**config.mk**
```make
export PLATFORM = ihp-sg13g2
export DESIGN_NAME = maquina_maluca_param
export DESIGN_NICKNAME = d
export VERILOG_FILES = /design/src/rtl/maquina_maluca_param.sv
export SDC_FILE = /design/constraint.sdc
export NUM_CORES = 1
export LEC_CHECK = 0
export ABC_AREA = 1
export BUFFER_PORTS_ARGS = -buffer_cell sg13g2_buf_2
export CORE_AREA = 18 18 97 100
export CTS_BUF_LIST = sg13g2_buf_16
export DETAILED_ROUTE_END_ITERATION = 10
export DIE_AREA = 0 0 115 118
export GPL_TIMING_DRIVEN = 0
export HOLD_SLACK_MARGIN = 0.1
export PLACE_DENSITY = 0.71
export SYNTH_ARGS = -nofsm -noshare
export SYNTH_HDL_FRONTEND = slang
export SYNTH_SLANG_ARGS = --single-unit
```
**constraint.sdc**
```tcl
create_clock -name clk -period 2.15 [get_ports clk]
set_clock_uncertainty 0.2 [all_clocks]
set_input_delay 0.1075 -clock clk [delete_from_list [all_inputs] [get_ports clk]]
set_output_delay 0.1075 -clock clk [all_outputs]
set_load 0.02 [all_outputs]
```
**src/rtl/maquina_maluca_param.sv**
```systemverilog
// Coffee-machine brew sequencer with batch doses, timed stages, reservoir level,
// cancel, and a served-cup counter.
//
// Ports:
//   clk, rst_n   - clock (rising edge); asynchronous active-low reset
//   start        - begin a batch (sampled only in IDLE)
//   cancel       - abort the current batch (level-sensitive, highest priority)
//   doses        - cups requested, sampled with start (0 means 1)
//   state        - current state code (1..9)
//   busy         - high whenever state != IDLE
//   agua_nivel   - current reservoir level in water units
//   cafe_pronto  - one-cycle pulse after each finished cup
//   xicaras      - cups served since reset (wraps)
module maquina_maluca_param #(
    parameter int unsigned STAGE_CYCLES  = 4,
    parameter int unsigned WATER_CAP     = 8,
    parameter int unsigned WATER_PER_CUP = 3,
    parameter int unsigned DOSE_W        = 3,
    parameter int unsigned CUP_W         = 8,
    localparam int unsigned LVL_W        = $clog2(WATER_CAP + 1)
) (
    input  logic              clk,
    input  logic              rst_n,
    input  logic              start,
    input  logic              cancel,
    input  logic [DOSE_W-1:0] doses,
    output logic [3:0]        state,
    output logic              busy,
    output logic [LVL_W-1:0]  agua_nivel,
    output logic              cafe_pronto,
    output logic [CUP_W-1:0]  xicaras
);

    localparam int unsigned TMR_W = (STAGE_CYCLES > 1) ? $clog2(STAGE_CYCLES) : 1;

    typedef enum logic [3:0] {
        IDLE                = 4'd1,
        LIGAR_MAQUINA       = 4'd2,
        VERIFICAR_AGUA      = 4'd3,
        ENCHER_RESERVATORIO = 4'd4,
        MOER_CAFE           = 4'd5,
        COLOCAR_NO_FILTRO   = 4'd6,
        PASSAR_AGITADOR     = 4'd7,
        TAMPEAR             = 4'd8,
        REALIZAR_EXTRACAO   = 4'd9
    } state_e;

    state_e              state_q,  state_d;
    logic [TMR_W-1:0]    timer_q,  timer_d;
    logic [DOSE_W-1:0]   rem_q,    rem_d;
    logic [LVL_W-1:0]    agua_q,   agua_d;
    logic [CUP_W-1:0]    cups_q,   cups_d;
    logic                pronto_q, pronto_d;
    logic                stage_last;

    // State and datapath registers.
    always_ff @(posedge clk or negedge rst_n) begin
        if (!rst_n) begin
            state_q  <= IDLE;
            timer_q  <= '0;
            rem_q    <= '0;
            agua_q   <= '0;
            cups_q   <= '0;
            pronto_q <= 1'b0;
        end else begin
            state_q  <= state_d;
            timer_q  <= timer_d;
            rem_q    <= rem_d;
            agua_q   <= agua_d;
            cups_q   <= cups_d;
            pronto_q <= pronto_d;
        end
    end

    // Next-state and datapath update. Timer defaults to 0 so any state change clears it.
    always_comb begin
        state_d    = state_q;
        timer_d    = '0;
        rem_d      = rem_q;
        agua_d     = agua_q;
        cups_d     = cups_q;
        pronto_d   = 1'b0;
        stage_last = (timer_q == TMR_W'(STAGE_CYCLES - 1));

        if (state_q != IDLE && cancel) begin
            state_d = IDLE;
            rem_d   = '0;
        end else begin
            case (state_q)
                IDLE: begin
                    if (start && !cancel) begin
                        rem_d   = (doses == '0) ? DOSE_W'(1) : doses;
                        state_d = LIGAR_MAQUINA;
                    end
                end
                LIGAR_MAQUINA: state_d = VERIFICAR_AGUA;
                VERIFICAR_AGUA: begin
                    if (agua_q >= LVL_W'(WATER_PER_CUP)) state_d = MOER_CAFE;
                    else                                 state_d = ENCHER_RESERVATORIO;
                end
                ENCHER_RESERVATORIO: begin
                    // Leave on the edge where the level reaches (or already is) full.
                    if (agua_q >= LVL_W'(WATER_CAP - 1)) begin
                        agua_d  = LVL_W'(WATER_CAP);
                        state_d = VERIFICAR_AGUA;
                    end else begin
                        agua_d = agua_q + LVL_W'(1);
                    end
                end
                MOER_CAFE, COLOCAR_NO_FILTRO, PASSAR_AGITADOR, TAMPEAR: begin
                    if (stage_last) state_d = state_e'(4'(state_q) + 4'd1);
                    else            timer_d = timer_q + TMR_W'(1);
                end
                REALIZAR_EXTRACAO: begin
                    if (stage_last) begin
                        agua_d   = agua_q - LVL_W'(WATER_PER_CUP);
                        cups_d   = cups_q + CUP_W'(1);
                        rem_d    = rem_q - DOSE_W'(1);
                        pronto_d = 1'b1;
                        state_d  = (rem_d != '0) ? VERIFICAR_AGUA : IDLE;
                    end else begin
                        timer_d = timer_q + TMR_W'(1);
                    end
                end
                default: begin
                    state_d = IDLE;
                    rem_d   = '0;
                end
            endcase
        end
    end

    assign state       = 4'(state_q);
    assign busy        = (state_q != IDLE);
    assign agua_nivel  = agua_q;
    assign cafe_pronto = pronto_q;
    assign xicaras     = cups_q;

endmodule
```
==> impl_metrics.env, run 1 <==
export IMPL_fill_cells=385
export IMPL_vias=1199
export IMPL_drt_pass1_iterations=4
export IMPL_cap_viol_max_count=0
export IMPL_setup_worst_path_start_class="flip-flop"
export IMPL_power_density_nw_per_um2=568
export IMPL_tightest_slew_ps=249
export IMPL_dp_hpwl_um=3140
export IMPL_maxSlewViolCount=0
export IMPL_syn_avg_cell_area_um2=13.1
export IMPL_antenna_cells=0
export IMPL_grt_pass1_wl_um=6660
export IMPL_routedLengthmetal2_um=2180
export IMPL_grtUsageTotal=0.0438
export IMPL_syn_nets=188
export IMPL_crit_top_cell="nand2_1"
export IMPL_post_cts_resized=0
export IMPL_tap_cells=0
export IMPL_setup_viol=0
export IMPL_period_needed_ps=1480
export IMPL_ys_ff_latch=22
export IMPL_vias_per_cell=5.38
export IMPL_synth_area_top_cells="dfrbpq_1 45%, nand2_1 17%, nor2_1 6.4%, inv_1 5.7%, xnor2_1 4.9%"
export IMPL_ys_warnings_count=1
export IMPL_setup_ws_ps=671
export IMPL_start_util=0.380
export IMPL_die_h_um=118
export IMPL_drt_total_wl_um=4100
export IMPL_clk_latency_ps=130
export IMPL_ctsHoldBuffers=6
export IMPL_clk_pin_slew_worst_paths_ps=20
export IMPL_die_w_um=115
export IMPL_dp_cells=210
export IMPL_required_ps=1970
export IMPL_cts_root_buf="buf_16"
export IMPL_crit_type="flip-flop to flip-flop"
export IMPL_path_max_fanout=8
export IMPL_rows=21
export IMPL_grt_pass1_vias=1155
export IMPL_ys_seq_area_frac=0.453
export IMPL_power_total_mw=1.69
export IMPL_ant_nets=0
export IMPL_outcome="finished clean"
export IMPL_slowest_stage="nor2_1"
export IMPL_synth_commonest_cells="57 x nand2_1, 25 x inv_1, 22 x dfrbpq_1, 21 x nor2_1"
export IMPL_synth_cells=181
export IMPL_wire_per_inst_um=18.4
export IMPL_cp_cell_sequence="buf_4, buf_1, nor2_2, nand2_2, a21oi_1, nand2_1, nand2_1, nor2_1, nand2_1, nand2_1"
export IMPL_crit_buf_inv=2
export IMPL_top_level_ports=25
export IMPL_nNetsFinal=230
export IMPL_portBuffers=24
export IMPL_core_um2=6250
export IMPL_hold_viol=0
export IMPL_setup_tns_ps=0
export IMPL_cts_htree_levels=2
export IMPL_globalplace_congestion=0.502
export IMPL_fmax_mhz=676
export IMPL_yosysUniqueCellTypes=18
export IMPL_drive_above_1_share=0.197
export IMPL_fin_crit_sh=0.688
export IMPL_max_slew_margin_rel=0.901
export IMPL_drv_fanout=0
export IMPL_synth_top_area_cell="dfrbpq_1"
export IMPL_dr_first_iter_drc_count=76
export IMPL_synth_top_area_frac=0.453
export IMPL_endpoint_kind="flip-flop"
export IMPL_holdWs_ps=106
export IMPL_pre_cts_ws_ps=682
export IMPL_yosysMostFrequentCell="nand2_1"
export IMPL_route_detailed_drc=0
export IMPL_wl_metal4_um=99
export IMPL_cts_tree="done"
export IMPL_p_leak_nw=222
export IMPL_hold_class="flip-flop to flip-flop"
export IMPL_ir_drop_v=0.00745
export IMPL_clock_sinks=22
export IMPL_rsz0062_at_grt="false"
export IMPL_critPathTopFamily="simple AND/OR/NAND/NOR gates"
export IMPL_antenna_found_initial=0
export IMPL_syn_area_um2=2380
export IMPL_cts_setup_buffers=0
export IMPL_max_stage_delay_ps=180
export IMPL_finalNonFillerCells=223
export IMPL_cts_max_path_buffers=2
export IMPL_grt_overflow=0
export IMPL_layout_area_overhead_vs_synth_pct=24.8
export IMPL_crit_arrival_ps=1300
export IMPL_wl_metal3_um=1820
export IMPL_cts_buffers=5
export IMPL_dieArea_um2=13600
export IMPL_grt_max_degree=9
export IMPL_synth_ff_type="dfrbpq_1"
-- layout by cell type, fill, tap and decap left out, drive strengths merged --
cell type    count
a21oi           11
buf             35
dfrbpq          22
dlygate4sd3      6
inv             29
nand2           61
nand2b           2
nand3            9
nor2            26
nor3             6
nor4             2
o21ai            5
xnor2            8
xor2             1
-- through the flow --
step,instance area [um2],util
finish,2970,0.475
global route,2970,0.475
CTS,2970,0.475
detailed placement,2630,0.421
global placement,2590,0.415
floorplan,2380,-
-- layout make-up --
class / count / area [um2] / share of cell area
plain buffers: 1 / 14.5 / 0.00489
clock buffers: 5 / 227 / 0.0765
clock inverters: 2 / 10.9 / 0.00367
inverters: 27 / 151 / 0.0508
multi-input cells: 131 / 1130 / 0.382
flip-flops and latches: 22 / 1080 / 0.363
repair buffers: 35 / 352 / 0.119
-- per-layer routing --
layer,GRT usage,share of wire
Metal2,0.107,0.53
Metal3,0.0712,0.44
Metal4,0,0.024
Metal5,0,0
-- path summary, 6_finish.rpt --
path,from,cells after the start,endpoint,slack [ps]
setup reg to reg,state[0],10,state[1],670
hold reg to reg,xicaras[3],1,xicaras[3],110
setup / recovery,state[0],10,state[1],670
min in group asynchronous,rst_n,2,timer_q[0],170
max in group asynchronous,rst_n,3,xicaras[0],1300
hold / removal,xicaras[3],1,xicaras[3],110
-- sequential cells by signal, summed over array words and instances (netlist names) --
| register | cells |
|---|---|
| xicaras | 8 |
| agua_nivel | 4 |
| cafe_pronto | 1 |
| rem_q | 3 |
| state | 4 |
| timer_q | 2 |
-- where the power goes --
part / switching (mW) / internal, mW
clock network: 0.129 / 0.341
logic: 0.317 / 0.184
registers: 0.0449 / 0.670
-- worst register-to-register path, stage by stage (launching register included) --
cell and delay (ps):
dfrbpq_1 170, buf_4 80, buf_1 160, nor2_2 70, nand2_2 80, a21oi_1 150, nand2_1 60, nand2_1 70
nor2_1 180, nand2_1 90, nand2_1 40
-- cells by family after synthesis --
family,share of synthesized area
XOR/XNOR,0.0550
AO/OA/AOI/OAI,0.0656
flip-flops,0.453
AND/OR/NAND/NOR,0.356
buffers and inverters,0.0695
Note: power is estimated with default switching activity, not from simulation.
==> run 2, diff against run 1 <==
ABC_AREA = 0   (was 1)
CORE_AREA = 18 18 95 98   (was 18 18 97 100)
DIE_AREA = 0 0 113 116   (was 0 0 115 118)
PLACE_DENSITY = 0.72   (was 0.71)
clock period = 1.5 ns   (was 2.15 ns; I/O delays follow)
==> impl_metrics.env, run 2 <==
export IMPL_clk_latency_ps=140
export IMPL_portBuffers=24
export IMPL_power_density_nw_per_um2=779
export IMPL_final_core_util=0.519
export IMPL_cts_tree="done"
export IMPL_syn_nets=152
export IMPL_top_level_ports=25
export IMPL_reg2reg_depth=5
export IMPL_grt_pass1_wl_um=7650
export IMPL_holdWs_ps=99.0
export IMPL_grtUsageTotal=0.0511
export IMPL_vias=1218
export IMPL_grt_max_degree=9
export IMPL_cts_max_path_buffers=2
export IMPL_setup_ws_ps=86.4
export IMPL_grt_overflow=0
export IMPL_fin_crit_sh=0.942
export IMPL_p_leak_nw=192
export IMPL_setup_worst_path_start_class="flip-flop"
export IMPL_layout_common_cells="28 x buf_2, 22 x dfrbpq_1, 17 x o21ai_1, 13 x buf_1, 12 x nor2_1"
export IMPL_syn_avg_cell_area_um2=15.8
export IMPL_cts_htree_levels=2
export IMPL_ys_ff_latch=22
export IMPL_maxSlewViolCount=0
export IMPL_syn_area_um2=2290
export IMPL_cts_buffers=5
export IMPL_fmax_mhz=707
export IMPL_clk_pin_slew_worst_paths_ps=20
export IMPL_hold_class="flip-flop to flip-flop"
export IMPL_hold_depth=1
export IMPL_tightest_slew_ps=302
export IMPL_synth_top_area_cell="dfrbpq_1"
export IMPL_cap_viol_max_count=0
export IMPL_drive_above_1_share=0.221
export IMPL_start_util=0.397
export IMPL_path_max_fanout=5
export IMPL_tap_cells=0
export IMPL_route_detailed_drc=0
export IMPL_period_needed_ps=1410
export IMPL_rows=20
export IMPL_drt_pass1_iterations=4
export IMPL_yosysUniqueCellTypes=26
export IMPL_globalplace_congestion=0.526
export IMPL_layout_commonest_cell="buf_2"
export IMPL_grt_pass1_vias=1254
export IMPL_fill_cells=329
export IMPL_crit_arrival_ps=1230
export IMPL_ir_drop_v=0.00553
export IMPL_hold_start="xicaras[2]"
export IMPL_dr_first_iter_drc_count=62
export IMPL_rr_endpoint="xicaras[7]"
export IMPL_synth_top_area_frac=0.470
export IMPL_required_ps=1320
export IMPL_outcome="finished clean"
export IMPL_cts_root_buf="buf_16"
export IMPL_drt_total_wl_um=4610
export IMPL_hold_viol=0
export IMPL_synth_commonest_cells="22 x dfrbpq_1, 17 x o21ai_1, 13 x nor2_1, 9 x a21oi_1, 8 x nand2_1"
export IMPL_clock_sinks=22
export IMPL_largest_register_ffs=8
export IMPL_core_um2=5770
export IMPL_die_w_um=113
export IMPL_setup_viol=0
export IMPL_synth_area_top_cells="dfrbpq_1 47%, o21ai_1 6.7%, xnor2_1 4.4%, nor2_1 4.1%, a21oi_1 3.6%"
export IMPL_worstReg2RegStart="timer_q[0]"
export IMPL_ys_seq_area_frac=0.470
export IMPL_power_total_mw=2.33
export IMPL_nNetsFinal=202
export IMPL_drv_fanout=0
export IMPL_pre_cts_ws_ps=9.63
export IMPL_seq_area_um2=1080
export IMPL_yosysMostFrequentCell="dfrbpq_1"
export IMPL_multi_input_area_um2=1160
export IMPL_min_to="xicaras[2]"
export IMPL_synth_cells=145
export IMPL_vias_per_cell=6.25
export IMPL_wire_per_inst_um=23.6
export IMPL_endpoint_kind="flip-flop"
export IMPL_dieArea_um2=13100
export IMPL_layout_area_overhead_vs_synth_pct=30.7
export IMPL_antenna_found_initial=0
export IMPL_ys_warnings_count=1
export IMPL_die_h_um=116
export IMPL_max_slew_margin_rel=0.879
export IMPL_ff2ff_setup_slack_ps=90
export IMPL_antenna_cells=0
export IMPL_synth_ff_type="dfrbpq_1"
export IMPL_dp_hpwl_um=3480
export IMPL_ant_nets=0
export IMPL_crit_type="flip-flop to flip-flop"
-- run 2: cell types whose count changed after synthesis, moves of 5 or more --
cell,delta
buf_1,+6
nand2_1,-49
inv_1,-19
nor2_2,-5
o21ai_1,+12
nor2b_1,+5
nor2_1,-8
a22oi_1,+5
-- run 2: worst max-delay path by stage --
| stage | from | end | slack, ps | cells past startpoint |
|---|---|---|---|---|
| after floorplan | state[1] | xicaras[7] | 60 | 6 |
| after CTS | state[1] | xicaras[7] | 4 | 6 |
| after global placement | state[1] | xicaras[7] | 30 | 6 |
| after global routing | timer_q[0] | xicaras[7] | -5 | 5 |
| after detailed placement | state[1] | xicaras[7] | 10 | 6 |
| final | timer_q[0] | xicaras[7] | 90 | 5 |
-- run 2: area by class of cell --
cell class	count	share of cell area
Inverter	6	0.0109
Clock inverter	2	0.00363
Sequential cell	22	0.360
Buffer	7	0.0194
Multi-Input combinational cell	110	0.386
Clock buffer	5	0.0757
Timing Repair Buffer	43	0.145
-- run 2: worst max-delay path, stage by stage (launching register included) --
cell and delay [ps]:
dfrbpq_1 230, nand2_2 110, nor4_2 230, and4_2 260
nand4_1 140, xnor2_1 110
-- run 2: kinds of logic after synthesis --
kind of cell / count (synthesis) / share of synthesized area
xor gates and xnor gates: 10 / 0.0633
DFF: 22 / 0.470
buffers and inverters: 13 / 0.0396
muxes: 4 / 0.0316
and+or+nand+nor: 61 / 0.245
AOI/OAI and AO/OA: 35 / 0.150
-- run 2: timing repair --
action	in CTS	in global routing
gates resized for setup	0	10
hold endpoints to repair	10	1
setup buffers	0	3
setup endpoints to repair	0	13
hold buffers	7	1
-- run 2: metrics by stage --
stage / std cells / cell area [um2] / TNS [ps]
after global routing: 195 / 3000 / -6.98
after detailed placement: 177 / 2570 / 0
after floorplan: 145 / 2290 / 0
final: 195 / 3000 / 0
after CTS: 191 / 2920 / 0
after global placement: 169 / 2510 / 0
-- run 2: report_power, final --
part / total [mW] / internal [mW] / switching [mW]
registers: 0.999 / 0.935 / 0.0631
clock network: 0.682 / 0.489 / 0.192
logic: 0.654 / 0.282 / 0.372
-- run 2: routing by layer --
layer,routed length [um],track usage
Metal5,0,0
Metal4,168,0.00387
Metal3,2120,0.0803
Metal2,2320,0.125
==> run 3, diff against run 2 <==
--- a/config.mk
+++ b/config.mk
@@ -15,3 +15,3 @@
 export HOLD_SLACK_MARGIN = 0.1
-export PLACE_DENSITY = 0.72
+export PLACE_DENSITY = 0.74
 export SYNTH_ARGS = -nofsm -noshare
==> constraint.sdc (replaced) <==
create_clock -name clk -period 1.2 [get_ports clk]
set_clock_uncertainty 0.2 [all_clocks]
set_input_delay 0.06 -clock clk [delete_from_list [all_inputs] [get_ports clk]]
set_output_delay 0.06 -clock clk [all_outputs]
set_load 0.005 [all_outputs]
==> impl_metrics.env, run 3 (same netlist as run 2, synthesis figures left out) <==
export IMPL_outcome="complete, but fails checks"
export IMPL_violations="negative setup slack"
export IMPL_layout_commonest_cell="buf_1"
export IMPL_grt_pass1_wl_um=8280
export IMPL_dp_hpwl_um=3240
export IMPL_final_area_um2=3650
export IMPL_grt_pass1_vias=1318
export IMPL_hold_viol=0
export IMPL_holdWs_ps=82.2
export IMPL_vias_per_cell=6.07
export IMPL_dr_first_iter_drc_count=142
export IMPL_route_detailed_drc=0
export IMPL_placed_area_um2=2570
export IMPL_min_to="cafe_pronto"
export IMPL_p_leak_nw=169
export IMPL_ff2ff_setup_slack_ps=-170
export IMPL_portBuffers=24
export IMPL_tap_cells=0
export IMPL_cp_cell_sequence="buf_8, buf_16, buf_16, nor3_2, nand2_2, buf_1, o21ai_1, a21oi_1, mux2_1"
export IMPL_slowest_stage="dfrbpq_2"
export IMPL_critPathTopFamily="buffers and inverters"
export IMPL_drt_pass1_iterations=4
export IMPL_cts_tree="done"
export IMPL_layout_area_overhead_vs_synth_pct=59.1
export IMPL_antenna_cells=0
export IMPL_period_needed_ps=1370
export IMPL_hold_class="input port to flip-flop"
export IMPL_required_ps=1020
export IMPL_setup_viol=20
export IMPL_cts_root_buf="buf_16"
export IMPL_grt_overflow=0
export IMPL_hold_start="cancel"
export IMPL_ir_drop_v=0.0107
export IMPL_largest_register_ffs=8
export IMPL_grtUsageTotal=0.0559
export IMPL_worstReg2RegStart="state[2]"
export IMPL_ctsHoldBuffers=7
export IMPL_clk_pin_slew_worst_paths_ps=20
export IMPL_vias=1396
export IMPL_clk_latency_ps=130
export IMPL_setup_worst_path_start_class="flip-flop"
export IMPL_rsz0062_at_grt="true"
export IMPL_crit_type="flip-flop to flip-flop"
export IMPL_cts_htree_levels=2
export IMPL_crit_buf_inv=4
export IMPL_rows=20
export IMPL_clock_sinks=22
export IMPL_drv_fanout=0
export IMPL_layout_common_cells="33 x buf_1, 30 x buf_2, 18 x dfrbpq_1, 17 x o21ai_1, 11 x buf_16"
export IMPL_tightest_slew_ps=261
export IMPL_drt_total_wl_um=5810
export IMPL_crit_top_cell="buf_16"
export IMPL_crit_arrival_ps=1190
export IMPL_start_util=0.397
export IMPL_core_um2=5770
export IMPL_setup_ws_ps=-172
export IMPL_ant_nets=0
export IMPL_max_slew_margin_rel=0.896
export IMPL_drive_above_1_share=0.322
export IMPL_endpoint_kind="flip-flop"
export IMPL_cts_buffers=5
export IMPL_die_h_um=116
export IMPL_fmax_mhz=729
export IMPL_cts_max_path_buffers=2
export IMPL_fin_crit_sh=1.14
export IMPL_wire_per_inst_um=25.2
export IMPL_top_level_ports=25
export IMPL_globalplace_congestion=0.515
export IMPL_rr_endpoint="state[0]"
export IMPL_path_max_fanout=5
export IMPL_power_density_nw_per_um2=938
export IMPL_grt_max_degree=9
export IMPL_nNetsFinal=236
export IMPL_max_stage_delay_ps=190
export IMPL_maxSlewViolCount=0
export IMPL_die_w_um=113
export IMPL_reg2reg_depth=9
export IMPL_hold_depth=4
export IMPL_pre_cts_ws_ps=-295
export IMPL_dieArea_um2=13100
export IMPL_cap_viol_max_count=0
export IMPL_antenna_found_initial=0
## run 3: where the power goes
part | total (mW) | switching (mW) | internal (mW)
combinational | 1.30 | 0.555 | 0.745
clock | 0.855 | 0.241 | 0.614
sequential | 1.27 | 0.0918 | 1.18
total | 3.42 | 0.887 | 2.54
## run 3: stage by stage
step | utilization | std cells | setup TNS, ps | power (mW)
5_1_grt | 0.632 | 230 | -3610 | 3.58
2_1_floorplan | - | 145 | -585 | 1.73
3_3_place_gp | 0.436 | 169 | -2050 | 1.93
3_5_place_dp | 0.446 | 177 | -3240 | 1.96
4_1_cts | 0.567 | 210 | -1450 | 3.02
6_report | 0.632 | 230 | -2330 | 3.42
## run 3: how the worst max path moves through the flow
stage / from / to / slack, ps / cells past startpoint
finish: state[2] / state[0] / -170 / 9
global route: state[2] / state[0] / -250 / 9
CTS: state[1] / xicaras[7] / -140 / 6
detailed placement: state[3] / state[0] / -300 / 7
global placement: state[1] / xicaras[7] / -240 / 6
floorplan: state[1] / xicaras[7] / -140 / 6
## run 3: timing repair
action | in CTS | in global routing
gates resized for setup | 32 | 27
setup buffers | 18 | 22
hold endpoints to repair | 9 | 1
setup endpoints to repair | 18 | 20
pin swaps | 15 | 17
## run 3: worst min-delay path, delay by kind of cell
kind | cells | cell delay, ps
buffers and inverters | 3 | 250
AND/OR/NAND/NOR | 1 | 70
## run 3: area by class of cell
cell class	instances	area (um2)
buffer	7	161
clock buffer	5	227
clock inverter	3	16.3
fill	279	2120
inverter	6	34.5
multi-input combinational	110	1220
sequential	22	1090
timing repair buffer	77	907
## run 3: layer usage
metal	share of wire	vias up	track usage	wire [um]
Metal2	0.52	632	0.138	3040
Metal4	0.061	0	0.00387	354
Metal3	0.41	64	0.0868	2410
Metal1	-	700	-	-
Metal5	0	-	0	0
